--- config.mk ---
export PLATFORM = ihp-sg13g2
export DESIGN_NAME = matmul_apb_slave
export DESIGN_NICKNAME = d
export VERILOG_FILES = /design/src/rtl/matmul_apb_slave.sv
export SDC_FILE = /design/constraint.sdc
export NUM_CORES = 1
export LEC_CHECK = 0
export BUFFER_PORTS_ARGS = -buffer_cell sg13g2_buf_2
export CORE_UTILIZATION = 28
export CTS_BUF_LIST = sg13g2_buf_4
export DETAILED_ROUTE_END_ITERATION = 8
export SYNTH_ARGS = -nofsm -noshare
export SYNTH_HDL_FRONTEND = slang
export SYNTH_SLANG_ARGS = --single-unit
--- constraint.sdc ---
create_clock -name clk_i -period 3.5 [get_ports clk_i]
set_input_delay 0.175 -clock clk_i [delete_from_list [all_inputs] [get_ports clk_i]]
set_output_delay 0.175 -clock clk_i [all_outputs]
set_load 0.05 [all_outputs]
--- src/rtl/matmul_apb_slave.sv ---
// APB register front-end for the matmul accelerator: control, operand banks, flags and result window.
// Build option: define PSLVERR_EN to report bad accesses on pslverr_o; otherwise they are silently ignored.
module matmul_apb_slave #(
  parameter int DATA_WIDTH  = 8,
  parameter int BUS_WIDTH   = 32,
  parameter int ADDR_WIDTH  = 16,
  parameter int MAX_DIM     = 4,
  parameter int SP_NTARGETS = 4
) (
  input  logic                         clk_i,
  input  logic                         rst_ni,
  input  logic                         psel_i,
  input  logic                         penable_i,
  input  logic                         pwrite_i,
  input  logic [BUS_WIDTH/8-1:0]       pstrb_i,
  input  logic [ADDR_WIDTH-1:0]        paddr_i,
  input  logic [BUS_WIDTH-1:0]         pwdata_i,
  output logic [BUS_WIDTH-1:0]         prdata_o,
  output logic                         pready_o,
  output logic                         pslverr_o,
  output logic                         start_o,
  output logic [1:0]                   dim_n_o,
  output logic [1:0]                   dim_k_o,
  output logic [1:0]                   dim_m_o,
  output logic [1:0]                   sp_slot_o,
  output logic [MAX_DIM*BUS_WIDTH-1:0] a_rows_o,
  output logic [MAX_DIM*BUS_WIDTH-1:0] b_cols_o,
  input  logic                         done_i,
  input  logic [MAX_DIM*MAX_DIM-1:0]   flags_i,
  output logic [ADDR_WIDTH-1:0]        res_addr_o,
  input  logic [BUS_WIDTH-1:0]         res_data_i
);

  localparam int STRB_W    = BUS_WIDTH / 8;
  localparam int IDX_W     = (MAX_DIM > 1) ? $clog2(MAX_DIM) : 1;
  localparam int FLAG_W    = MAX_DIM * MAX_DIM;
  localparam int RES_WORDS = SP_NTARGETS * MAX_DIM * MAX_DIM;
  localparam int BUSY_BIT  = 15;

  localparam logic [ADDR_WIDTH-1:0] CTRL_ADDR  = '0;
  localparam logic [ADDR_WIDTH-1:0] OPA_LO     = ADDR_WIDTH'(32'h20);
  localparam logic [ADDR_WIDTH-1:0] OPA_HI     = ADDR_WIDTH'(32'h20 + 4 * MAX_DIM);
  localparam logic [ADDR_WIDTH-1:0] OPB_LO     = ADDR_WIDTH'(32'h40);
  localparam logic [ADDR_WIDTH-1:0] OPB_HI     = ADDR_WIDTH'(32'h40 + 4 * MAX_DIM);
  localparam logic [ADDR_WIDTH-1:0] FLAGS_ADDR = ADDR_WIDTH'(32'h60);
  localparam logic [ADDR_WIDTH-1:0] RES_LO     = ADDR_WIDTH'(32'h80);
  localparam logic [ADDR_WIDTH-1:0] RES_HI     = ADDR_WIDTH'(32'h80 + 4 * RES_WORDS);
  localparam logic [BUS_WIDTH-1:0]  CTRL_MASK  = BUS_WIDTH'(32'h0000_03FC);

  localparam logic [1:0] ST_IDLE   = 2'd0;
  localparam logic [1:0] ST_ACCESS = 2'd1;
  localparam logic [1:0] ST_RWAIT  = 2'd2;

  if (MAX_DIM != BUS_WIDTH / DATA_WIDTH) begin : g_bad_cfg
    $error("MAX_DIM must equal BUS_WIDTH/DATA_WIDTH");
  end

  logic [1:0]            state_q;
  logic [BUS_WIDTH-1:0]  ctrl_q;
  logic [BUS_WIDTH-1:0]  opa_q [MAX_DIM];
  logic [BUS_WIDTH-1:0]  opb_q [MAX_DIM];
  logic [FLAG_W-1:0]     flags_q;
  logic                  busy_q;
  logic [BUS_WIDTH-1:0]  prdata_q;
  logic [BUS_WIDTH-1:0]  rd_word;

  // Address decode, evaluated on the live APB address.
  logic aligned, sel_ctrl, sel_opa, sel_opb, sel_flags, sel_res, sel_cfg, unmapped;
  logic [IDX_W-1:0]      opa_idx, opb_idx;
  logic [ADDR_WIDTH-1:0] res_word;

  assign aligned   = (paddr_i[1:0] == 2'b00);
  assign sel_ctrl  = (paddr_i == CTRL_ADDR);
  assign sel_opa   = aligned && (paddr_i >= OPA_LO) && (paddr_i < OPA_HI);
  assign sel_opb   = aligned && (paddr_i >= OPB_LO) && (paddr_i < OPB_HI);
  assign sel_flags = (paddr_i == FLAGS_ADDR);
  assign sel_res   = aligned && (paddr_i >= RES_LO) && (paddr_i < RES_HI);
  assign sel_cfg   = sel_ctrl || sel_opa || sel_opb;
  assign unmapped  = !(sel_cfg || sel_flags || sel_res);
  assign opa_idx   = IDX_W'((paddr_i - OPA_LO) >> 2);
  assign opb_idx   = IDX_W'((paddr_i - OPB_LO) >> 2);
  assign res_word  = (paddr_i - RES_LO) >> 2;

  logic xfer, res_rd, fast_done, cfg_blocked, wr_ok, cfg_we, start_req;

  assign xfer        = (state_q == ST_ACCESS) && psel_i && penable_i;
  assign res_rd      = xfer && !pwrite_i && sel_res;
  assign fast_done   = xfer && !res_rd;
  // A done arriving in the same cycle frees the core, so that write is accepted.
  assign cfg_blocked = busy_q && !done_i;
  assign wr_ok       = fast_done && pwrite_i;
  assign cfg_we      = wr_ok && sel_cfg && !cfg_blocked;
  assign start_req   = cfg_we && sel_ctrl && pstrb_i[0] && pwdata_i[0];

  assign pready_o = fast_done || ((state_q == ST_RWAIT) && psel_i && penable_i);

`ifdef PSLVERR_EN
  logic bus_err;
  assign bus_err   = xfer && (unmapped || (pwrite_i && (sel_res || (sel_cfg && cfg_blocked))));
  assign pslverr_o = pready_o && bus_err;
`else
  assign pslverr_o = 1'b0;
`endif

  function automatic logic [BUS_WIDTH-1:0] merge_bytes(input logic [BUS_WIDTH-1:0] cur,
                                                       input logic [BUS_WIDTH-1:0] wdata,
                                                       input logic [STRB_W-1:0]    strb);
    logic [BUS_WIDTH-1:0] res;
    res = cur;
    for (int b = 0; b < STRB_W; b++) begin
      if (strb[b]) res[8*b +: 8] = wdata[8*b +: 8];
    end
    return res;
  endfunction

  // NOTE: sequential state uses non-blocking assignments so every flop samples pre-edge values.
  always_ff @(posedge clk_i or negedge rst_ni) begin
    if (!rst_ni) begin
      state_q <= ST_IDLE;
    end else begin
      case (state_q)
        ST_IDLE:   if (psel_i && !penable_i) state_q <= ST_ACCESS;
        ST_ACCESS: state_q <= res_rd ? ST_RWAIT : ST_IDLE;
        default:   state_q <= ST_IDLE;
      endcase
    end
  end

  // NOTE: the operand banks are a handful of flops feeding the core directly, so they are reset
  // like any other register rather than treated as an uninitialised memory.
  always_ff @(posedge clk_i or negedge rst_ni) begin
    if (!rst_ni) begin
      ctrl_q  <= '0;
      flags_q <= '0;
      busy_q  <= 1'b0;
      start_o <= 1'b0;
      for (int i = 0; i < MAX_DIM; i++) begin
        opa_q[i] <= '0;
        opb_q[i] <= '0;
      end
    end else begin
      start_o <= start_req;
      if (cfg_we && sel_ctrl) ctrl_q <= merge_bytes(ctrl_q, pwdata_i, pstrb_i) & CTRL_MASK;
      if (cfg_we && sel_opa)  opa_q[opa_idx] <= merge_bytes(opa_q[opa_idx], pwdata_i, pstrb_i);
      if (cfg_we && sel_opb)  opb_q[opb_idx] <= merge_bytes(opb_q[opb_idx], pwdata_i, pstrb_i);
      // Fresh flags from the core take priority over a software clear.
      if (done_i)                    flags_q <= flags_i;
      else if (wr_ok && sel_flags)   flags_q <= '0;
      if (start_req)   busy_q <= 1'b1;
      else if (done_i) busy_q <= 1'b0;
    end
  end

  // NOTE: every always_comb output gets a default first so no path can infer a latch.
  always_comb begin
    rd_word = '0;
    if (sel_ctrl)       rd_word = ctrl_q | (BUS_WIDTH'(busy_q) << BUSY_BIT);
    else if (sel_opa)   rd_word = opa_q[opa_idx];
    else if (sel_opb)   rd_word = opb_q[opb_idx];
    else if (sel_flags) rd_word = BUS_WIDTH'(flags_q);
  end

  // Read data is presented combinationally in the completing cycle and held afterwards.
  always_comb begin
    prdata_o = prdata_q;
    if (state_q == ST_RWAIT)
      prdata_o = res_data_i;
    else if ((state_q == ST_ACCESS) && !pwrite_i && !sel_res)
      prdata_o = rd_word;
  end

  always_ff @(posedge clk_i or negedge rst_ni) begin
    if (!rst_ni) begin
      prdata_q   <= '0;
      res_addr_o <= '0;
    end else begin
      if (fast_done && !pwrite_i)
        prdata_q <= rd_word;
      else if ((state_q == ST_RWAIT) && psel_i && penable_i)
        prdata_q <= res_data_i;
      if ((state_q == ST_IDLE) && psel_i && !penable_i && !pwrite_i && sel_res)
        res_addr_o <= res_word;
    end
  end

  assign dim_n_o   = ctrl_q[3:2];
  assign dim_k_o   = ctrl_q[5:4];
  assign dim_m_o   = ctrl_q[7:6];
  assign sp_slot_o = ctrl_q[9:8];

  for (genvar i = 0; i < MAX_DIM; i++) begin : g_pack
    assign a_rows_o[i*BUS_WIDTH +: BUS_WIDTH] = opa_q[i];
    assign b_cols_o[i*BUS_WIDTH +: BUS_WIDTH] = opb_q[i];
  end

endmodule

==> results of run 1 <==
[worst min-delay path, cell delays in order]
cell    delay (ps)
buf_2          110
mux2_1         160
mux2_1         110
[where the power goes]
group          total, W  switching (W)  internal [W]
clock network   0.00193        0.00103      0.000895
logic          0.000602       0.000341      0.000261
registers       0.00516      0.0000197       0.00514
[cell families after synthesis]
kind of cell | Yosys count | share of synthesized area, %
multiplexers | 384 | 27.58
flip-flops | 330 | 54.45
AND/OR/NAND/NOR | 209 | 6.215
AO/OA/AOI/OAI | 194 | 6.851
buffers and inverters | 165 | 4.828
XOR/XNOR | 1 | 0.04889
other | 1 | 0.02445
[cell usage after synthesis (16+ instances only)]
master | number | area share, %
a21oi_1 | 22 | 0.67
mux4_1 | 61 | 7.8
buf_1 | 48 | 1.2
nand2b_1 | 16 | 0.49
buf_4 | 19 | 0.93
dfrbpq_1 | 330 | 54
inv_1 | 58 | 1.1
nor2_1 | 22 | 0.54
a221oi_1 | 26 | 1.3
a22oi_1 | 45 | 1.6
buf_2 | 31 | 0.95
nor3_1 | 17 | 0.52
mux2_1 | 321 | 20
nand2_1 | 64 | 1.6
nor2b_1 | 19 | 0.58
nand3_1 | 33 | 1.0
o21ai_1 | 87 | 2.7
[repair_timing]
item	CTS	global route
endpoints found under the hold margin	122	22
setup buffers	0	0
hold buffers	82	5
[path summary, 6_finish.rpt]
| check | endpoint | slack, ps | cells past startpoint |
|---|---|---|---|
| max reg2reg | a_rows_o[101]$_DFFE_PN0P_ | 1250 | 7 |
| min in group asynchronous | a_rows_o[67]$_DFFE_PN0P_ | 280 | 2 |
| min reg2reg | res_addr_o[10]$_DFFE_PN0P_ | 280 | 1 |
| min | a_rows_o[8]$_DFFE_PN0P_ | 90 | 3 |
| max in group asynchronous | a_rows_o[48]$_DFFE_PN0P_ | 2010 | 7 |
| max | prdata_o[20] | 740 | 9 |
[per-stage QoR]
step | cells | total power (W)
after floorplan | 1286 | 0.005546
final | 1974 | 0.007691
after detailed placement | 1771 | 0.005761
after CTS | 1969 | 0.007672
after global placement | 1771 | 0.005749
after global routing | 1974 | 0.007894
[cell type report]
| class | instances | area (um2) |
|---|---|---|
| Clock buffer | 81 | 1176 |
| Clock inverter | 35 | 237.7 |
| Fill cell | 6500 | 67920 |
| Inverter | 58 | 315.7 |
| Multi-Input combinational cell | 788 | 12080 |
| Sequential cell | 330 | 16170 |
| Tie cell | 3 | 21.77 |
| Timing Repair Buffer | 679 | 6485 |
[state kept, by name, summed over array words and instances (netlist names)]
register and count:
a_rows_o 128, res_addr_o 14, prdata_q 32, flags_q 16, ctrl_q 8, state_q 2, busy_q 1, b_cols_o 128
start_o 1
[metal layers]
| layer | global-route usage [%] | vias to the layer above | share of wire, % |
|---|---|---|---|
| Metal1 | - | 6353 | - |
| Metal2 | 17.08 | 6161 | 41 |
| Metal3 | 18.98 | 214 | 58 |
| Metal4 | 0.03549 | 20 | 1.1 |
| Metal5 | 0.07818 | - | 0.29 |
==> metrics.txt, run 1 <==
status complete, but fails checks; failing checks max-fanout violations; RR Startpoint state_q[0]$_DFFE_PN0P_; die area 130100 um2; tap cells 0; Metal2 WL 37770 um; Root Driver buf_4; largest net degree at the start of global routing 17; worst min path class in2reg; power per cell area approximately 210 nW/um2; slowest CP cell and4_1; Starting Density 28.44%; detailed-route via count 12748; Clk Latency, worst-skew pair 530 ps; HPWL Detailed 75120 um; most used cell, CP buf_2; I/O pin total 421; worst-path cell chain dlygate4sd3_1, buf_2, nor3_1, and4_1, and2_1, buf_1, a221oi_1, o21ai_1, buf_2; Largest stage delay, worst path 430 ps; die height 360.6 um; drt total wl 92820 um; WP data required 3320 ps; Critical Path Fanout Max 8; CTS Sinks 330; 1st-pass router iterations 5; Core Region 104400 um2; Final Cell Area 36490 um2; Tcrit/Tclk final 78.82%; crit-path leading delay family buffers and inverters; dpl ws 968.7 ps; Slew @ Worst Pin about 850 ps; Area Growth Syn to Fin 22.89%; TritonCTS clock tree done; synthesized instance count roughly 1300; FF+latch count, synth 330; Ant. Diodes 0; Metal4 WL 984 um; DP Area 33650 um2; post-synthesis sequential area ratio 54.45%; Overall Global Routing Usage 9.143%; via/cell ratio between 6 and 7; vias in the first global route 14340; die width 360.6 um; global-route wire length before repair 129400 um; GR Overflow Total 0; Worst Path Buf+Inv 4; # setup viols final 0; Final ANT Viol Nets 0; Crit. Startpoint paddr_i[7]; FP Rows 85; CTS Buf Count 77; antenna violations before repair 0; MaxCap Viol Count 0; Slew Viols, Final 0; Leak Pwr 4481 nW; RSZ-0062 raised after global routing false; CP Class in2out; commonest non-fill, non-tap cells in the layout buf_2, dfrbpq_1, mux2_1; most common cell after layout, fill and taps aside buf_2; Critical Path AT 2580 ps; H-tree depth 4; Routed Metal3 length approximately 54000 um; final hold viol count 0; Setup crit start kind primary input; Reg clk slew, reported paths 40 ps; Setup Skew 47.91 ps; initial drt markers 652; WL per Instance 47.02 um; # resized after CTS 0; Hold Startpoint pstrb_i[1]; final worst slack 741.2 ps; final hold slack a little under 90 ps; syn_area_per_cell 23.12 um2; Yosys Warn Count 1; Final Core Density about a third; VDD IR max around 0.0037 V; Main synth FF type dfrbpq_1; pins over their fanout limit 1; Unique masters post-synth 34; buffers added on ports between 400 and 500; nets 2043; Worst slew margin 66.13%; final worst path period need 2759 ps; Fmax 362.5 MHz; Final TNS setup 0 ps; clock buffer depth 3; CP endpoint kind primary output; Post-Syn Area around 30000 um2; drt drc 0; share of cells above drive strength 1 a little over a quarter; Final Wtd Congestion around 0.60
Power figures use the tool's default switching activity.
==> run 2: changes to the inputs <==
--- a/config.mk
+++ b/config.mk
@@ -5,6 +5,7 @@
 export SDC_FILE = /design/constraint.sdc
 export NUM_CORES = 1
 export LEC_CHECK = 0
+export ABC_AREA = 1
 export BUFFER_PORTS_ARGS = -buffer_cell sg13g2_buf_2
 export CORE_UTILIZATION = 28
 export CTS_BUF_LIST = sg13g2_buf_4
==> constraint.sdc (replaced) <==
create_clock -name clk_i -period 2.25 [get_ports clk_i]
set_input_delay 0.1125 -clock clk_i [delete_from_list [all_inputs] [get_ports clk_i]]
set_output_delay 0.1125 -clock clk_i [all_outputs]
set_load 0.05 [all_outputs]
==> run 2 against run 1 <==
Compared with the run above: the flow still finishes with violations (max-fanout violations); area after synthesis rose by 5.7%; final area rose by 4.0%; sequential cell count did not move; register-to-register slack got worse by 860 ps; combinational power rose by 57%; non-clock buffer count rose by 127; critical path depth rose by 6; setup slack got worse by 620 ps; clock power rose by 55%; clock-buffer cell count did not move; total power rose by 56%; die area rose by 5.1%; critical endpoint is now prdata_o[18].
==> metrics.txt, run 2 <==
status complete, but fails checks; failing checks max-fanout violations; initial drt markers 1180; Reg clk slew, reported paths roughly 50 ps; area share of the largest cell type after synthesis between 50 and 60%; drt total wl 105800 um; Final TNS setup 0 ps; worst min path class in2reg; Final ANT Viol Nets 0; antenna violations before repair 0; WL per Instance approximately 39 um; Worst slew margin 83.27%; share of cells above drive strength 1 22.95%; Setup Skew 16.81 ps; area leader, netlist dfrbpq_1; drt drc 0; final hold slack 57.88 ps; MaxCap Viol Count 0; # setup viols final 0; final hold viol count 0; buffers added on ports between 400 and 500; ranking of synthesized cells by area dfrbpq_1, nand2_1, o21ai_1; pins over their fanout limit 1; Worst R2R Path Depth 8; Switching Share a little under a fifth; detailed-route via count between 15000 and 20000; GR Overflow Total 0; final worst path period need 2129 ps; number of cells on the critical path 15; Clk network pwr share 24.9%; Unique masters post-synth 28; Hold Startpoint pwdata_i[12]; Crit. Startpoint paddr_i[3]; Yosys Warn Count 1; Post-Syn Area about 31000 um2; Slew Viols, Final 0; Leak Pwr 4745 nW; Final Wtd Congestion around 0.55; Worst Path Buf+Inv 8; Setup crit start kind primary input; CP endpoint kind primary output; Largest stage delay, worst path 350 ps; Fmax approximately 470 MHz; R2R setup slack between 300 and 400 ps; CP Class in2out; sequential share of power 67.2%; die area 136700 um2; crit path to prdata_o[18]; CTS Sinks 330; power per cell area 315.9 nW/um2; VDD IR max 0.01145 V; syn_area_per_cell between 15 and 20 um2; Main synth FF type dfrbpq_1; tap cells 0; Ant. Diodes 0; Clk Latency, worst-skew pair 510 ps; largest net degree at the start of global routing 17; global-route wire length before repair around 150000 um; Overall Global Routing Usage 9.787%; placed cell count 2497; switching power 0.002221 W; most common cell after layout, fill and taps aside nand2_1; vias in the first global route roughly 17000; HPWL Detailed 85920 um; slowest CP cell dlygate4sd3_1; final worst slack between 100 and 150 ps; H-tree depth 4; fin cells 2745; CTS Buf Count 80; 1st-pass router iterations 5; Tcrit/Tclk final 94.64%; crit-path leading delay family buffers and inverters; RR Startpoint state_q[0]$_DFFE_PN0P_; die width 369.7 um; worst-path cell chain dlygate4sd3_1, buf_2, inv_1, nor2_1, buf_8, buf_2, buf_2, a22oi_1, nand2_1, a22oi_1, buf_2, nand2_1, nand2b_1, nand2_1, buf_2; most common cell in the netlist nand2_1; FF-to-FF End a_rows_o[3]$_DFFE_PN0P_; FP Rows 88; via/cell ratio 6.122; clock buffer depth 3; Core Region 111100 um2; FF+latch count, synth 330; I/O pin total between 400 and 500; Critical Path Fanout Max 8; Power Total approximately 0.012 W; commonest non-fill, non-tap cells in the layout nand2_1, buf_2, o21ai_1; Slew @ Worst Pin 419.4 ps; die height 369.7 um; post-synthesis sequential area ratio 51.54%; most used cell, CP buf_2; Synth top cells by count nand2_1, o21ai_1, dfrbpq_1, inv_1, a22oi_1; internal power 0.009761 W; dpl ws 124.9 ps; synthesized instance count ~2000; nets 2817; Critical Path AT 2020 ps; Starting Density approximately 28%; Root Driver buf_4; WP data required 2140 ps; Comb pwr share 7.9%; Area Growth Syn to Fin 20.97%; TritonCTS clock tree done
==> run 2: cell count changes in the layout (fill, tap and decap cells not counted), sizes merged, moves of 61 or more <==
cell | before | now
mux4 | 61 | 0
nand2 | 68 | 603
mux2 | 323 | 8
buf | 673 | 772
o21ai | 87 | 341
a22oi | 45 | 107
a21oi | 23 | 100
==> run 2: kinds of logic after synthesis <==
logic type / Yosys count / share of synthesized area, %
muxes: 8 / 0.4628
DFF: 330 / 51.54
other: 1 / 0.02314
buffers and inverters: 253 / 11.13
AOI/OAI and AO/OA: 548 / 16.46
and+or+nand+nor: 818 / 20.39
==> run 2: power groups by stage <==
stage / clock [W] / sequential (W) / combinational [W]
after floorplan: 0 / 0.00815 / 0.000432
after global placement: 0 / 0.00815 / 0.000798
after detailed placement: 0 / 0.00815 / 0.000801
after CTS: 0.00298 / 0.00805 / 0.000928
after global routing: 0.00325 / 0.00804 / 0.00102
final: 0.00299 / 0.00805 / 0.000946
==> run 2: tightest hold or removal path: cells and delay by family <==
family                 cells  cell delay [ps]
AOI/OAI and AO/OA          2              200
buffers and inverters      2              130
and+or+nand+nor            1               60
==> run 2: cell type report <==
cell class | instances | area (um2)
multi-input cells | 1374 | 11750
flip-flops and latches | 330 | 16170
inverters | 116 | 645.9
fillers | 7348 | 73180
clock buffers | 81 | 1176
clock inverters | 35 | 230.4
tie cells | 3 | 21.77
repair buffers | 806 | 7954
==> run 2: what timing repair did <==
item | 4_1_cts | 5_1_grt
hold buffers | 114 | 1
pin swaps | 0 | 7
gates resized for setup | 1 | 18
hold endpoints to repair | 227 | 4
endpoints found under the setup margin | 1 | 30
setup buffers | 0 | 17
==> run 2: per-layer routing <==
| layer | track usage [%] | vias to the layer above | wire [um] |
|---|---|---|---|
| Metal5 | 0 | - | 56 |
| Metal4 | 0.03998 | 8 | 3319 |
| Metal3 | 17.31 | 455 | 51960 |
| Metal2 | 22.16 | 8033 | 50460 |
| Metal1 | - | 8309 | - |
==> run 2: through the flow <==
step                      utilization [%]  instance area [um2]
after floorplan                         -                31380
after CTS                           33.91                37680
after global routing                34.15                37950
after detailed placement            30.97                34410
final                               34.15                37950
after global placement              30.95                34400
==> run 2: worst min path at each step <==
stage / to / slack, ps / depth (start not counted)
final: a_rows_o[76]$_DFFE_PN0P_ / 60 / 5
after global routing: b_cols_o[25]$_DFFE_PN0P_ / 3 / 4
after CTS: b_cols_o[49]$_DFFE_PN0P_ / 0.2 / 5
after detailed placement: state_q[0]$_DFFE_PN0P_ / 260 / 2
after global placement: state_q[0]$_DFFE_PN0P_ / 250 / 2
after floorplan: state_q[0]$_DFFE_PN0P_ / 170 / 1
==> run 3: changes to the inputs <==
--- a/config.mk
+++ b/config.mk
@@ -7,9 +7,12 @@
 export LEC_CHECK = 0
 export ABC_AREA = 1
 export BUFFER_PORTS_ARGS = -buffer_cell sg13g2_buf_2
+export CELL_PAD_IN_SITES_DETAIL_PLACEMENT = 2
+export CELL_PAD_IN_SITES_GLOBAL_PLACEMENT = 2
 export CORE_UTILIZATION = 28
 export CTS_BUF_LIST = sg13g2_buf_4
 export DETAILED_ROUTE_END_ITERATION = 8
+export PLACE_DENSITY_LB_ADDON = 0.1
 export SYNTH_ARGS = -nofsm -noshare
 export SYNTH_HDL_FRONTEND = slang
 export SYNTH_SLANG_ARGS = --single-unit
==> run 3 against run 2 <==
Compared with the run above: the flow still finishes with violations (max-fanout violations); utilization grew 0.064 points; first-iteration DRC count shrank 27%; global-route usage grew 1.1 points; final cell count grew 0.18%; register-to-register slack is essentially flat; fmax grew 3.9%.
==> metrics.txt, run 3 (synthesis results as in run 2) <==
WP data required 2140 ps; Worst slew margin approximately 82%; Final Wtd Congestion 0.5774; Reg clk slew, reported paths 40 ps; initial drt markers roughly 870; Slew @ Worst Pin 462.9 ps; most common cell after layout, fill and taps aside nand2_1; FF-to-FF End a_rows_o[118]$_DFFE_PN0P_; I/O pin total 421; dpl ws -21.06 ps; power per cell area roughly 320 nW/um2; die width 369.7 um; Hold Startpoint pwdata_i[11]; antenna violations before repair 1; Setup Skew 22.37 ps; Slew Viols, Final 0; share of cells above drive strength 1 23.27%; failing checks max-fanout violations; global-route wire length before repair 162600 um; Final ANT Viol Nets 0; VDD IR max 0.005584 V; HPWL Detailed 95150 um; Root Driver buf_4; Fmax 487.9 MHz; Area Growth Syn to Fin 21.19%; vias in the first global route roughly 18000; largest net degree at the start of global routing 17; Tcrit/Tclk final 91.09%; # setup viols final 0; commonest non-fill, non-tap cells in the layout nand2_1, buf_2, o21ai_1; CTS Sinks 330; buffers added on ports 417; H-tree depth 4; Clk Latency, worst-skew pair about 540 ps; via/cell ratio 6.056; Worst R2R Path Depth 8; clock buffer depth 3; GR Overflow Total 0; pins over their fanout limit 1; Core Region around 110000 um2; final worst path period need 2049 ps; TritonCTS clock tree done; Critical Path Fanout Max 8; final worst slack roughly 200 ps; hold path depth 5; drt drc 0; CP endpoint kind primary output; CTS Buf Count 82; die area 136700 um2; Leak Pwr about 4700 nW; final hold viol count 0; worst min path class in2reg; status complete, but fails checks; FP Rows 88; RSZ-0062 raised after global routing false; detailed-route via count approximately 17000; RR Startpoint state_q[0]$_DFFE_PN0P_; Final Core Density around a third; Ant. Diodes 0; placed cell count approximately 2500; Hold Path Sink b_cols_o[107]$_DFFE_PN0P_; Critical Path AT 1940 ps; R2R setup slack 400 ps; fillers 7844; fin cells 2750; Setup crit start kind primary input; drt total wl around 120000 um; MaxCap Viol Count 0; die height 369.7 um; nets approximately 2800; CP Class in2out; Overall Global Routing Usage 10.91%; tap cells 0; Starting Density 28.23%; WL per Instance 42.43 um; 1st-pass router iterations 5
==> run 3: report_power, final <==
part	total, W	internal [W]	switching [W]
logic	0.000953	0.000347	0.000606
registers	0.00805	0.00802	0.0000345
clock network	0.00333	0.00164	0.00169
total	0.0123	0.0100	0.00233
==> run 3: layout make-up <==
| type | instances | area [um2] | area share [%] |
|---|---|---|---|
| sequential | 330 | 16170 | 42.52 |
| multi-input combinational | 1374 | 11710 | 30.81 |
| timing repair buffer | 794 | 7844 | 20.63 |
| clock buffer | 97 | 1408 | 3.704 |
| inverter | 116 | 645.9 | 1.699 |
| clock inverter | 36 | 219.5 | 0.5775 |
| tie | 3 | 21.77 | 0.05727 |
==> run 3: what timing repair did <==
item | in CTS | in global routing
resized for setup | 3 | 8
setup buffers | 2 | 0
endpoints found under the hold margin | 163 | 11
hold buffers | 111 | 5
endpoints found under the setup margin | 14 | 12
==> run 3: worst max path at each step <==
stage | startpoint | to | slack, ps | cells after the start
CTS | state_q[1]$_DFFE_PN0P_ | prdata_o[22] | 40 | 10
global placement | paddr_i[4] | prdata_o[30] | 40 | 10
global route | state_q[1]$_DFFE_PN0P_ | prdata_o[27] | 10 | 9
floorplan | paddr_i[10] | prdata_o[17] | 880 | 10
finish | paddr_i[6] | prdata_o[26] | 200 | 12
detailed placement | paddr_i[4] | prdata_o[30] | -20 | 10
==> run 3: routing by layer <==
layer | wire [um] | up-vias | GRT usage (%)
Metal5 | 21 | - | 0
Metal4 | 2096 | 2 | 0.2214
Metal1 | - | 8317 | -
Metal3 | 51680 | 196 | 17.23
Metal2 | 62870 | 8140 | 27.10
==> run 3: worst max-delay path, stage by stage <==
cell           delay [ps]
buf_2                  70
dlygate4sd3_1         370
inv_1                  50
nor3_2                130
nand2_2               120
nor2_2                300
buf_2                 230
a22oi_1               200
nand2_1                90
nand2b_2               50
nand2_1                50
buf_2                 150
==> run 3: stage by stage <==
step	TNS, ps	total power (W)	cell area, um2	hold slack [ps]
floorplan	0	0.008585	31380	170.6
global placement	0	0.008983	34440	264.0
detailed placement	-21.06	0.008991	34450	266.6
CTS	0	0.01235	37920	3.121
global route	0	0.01270	38020	17.60
finish	0	0.01234	38020	60.02
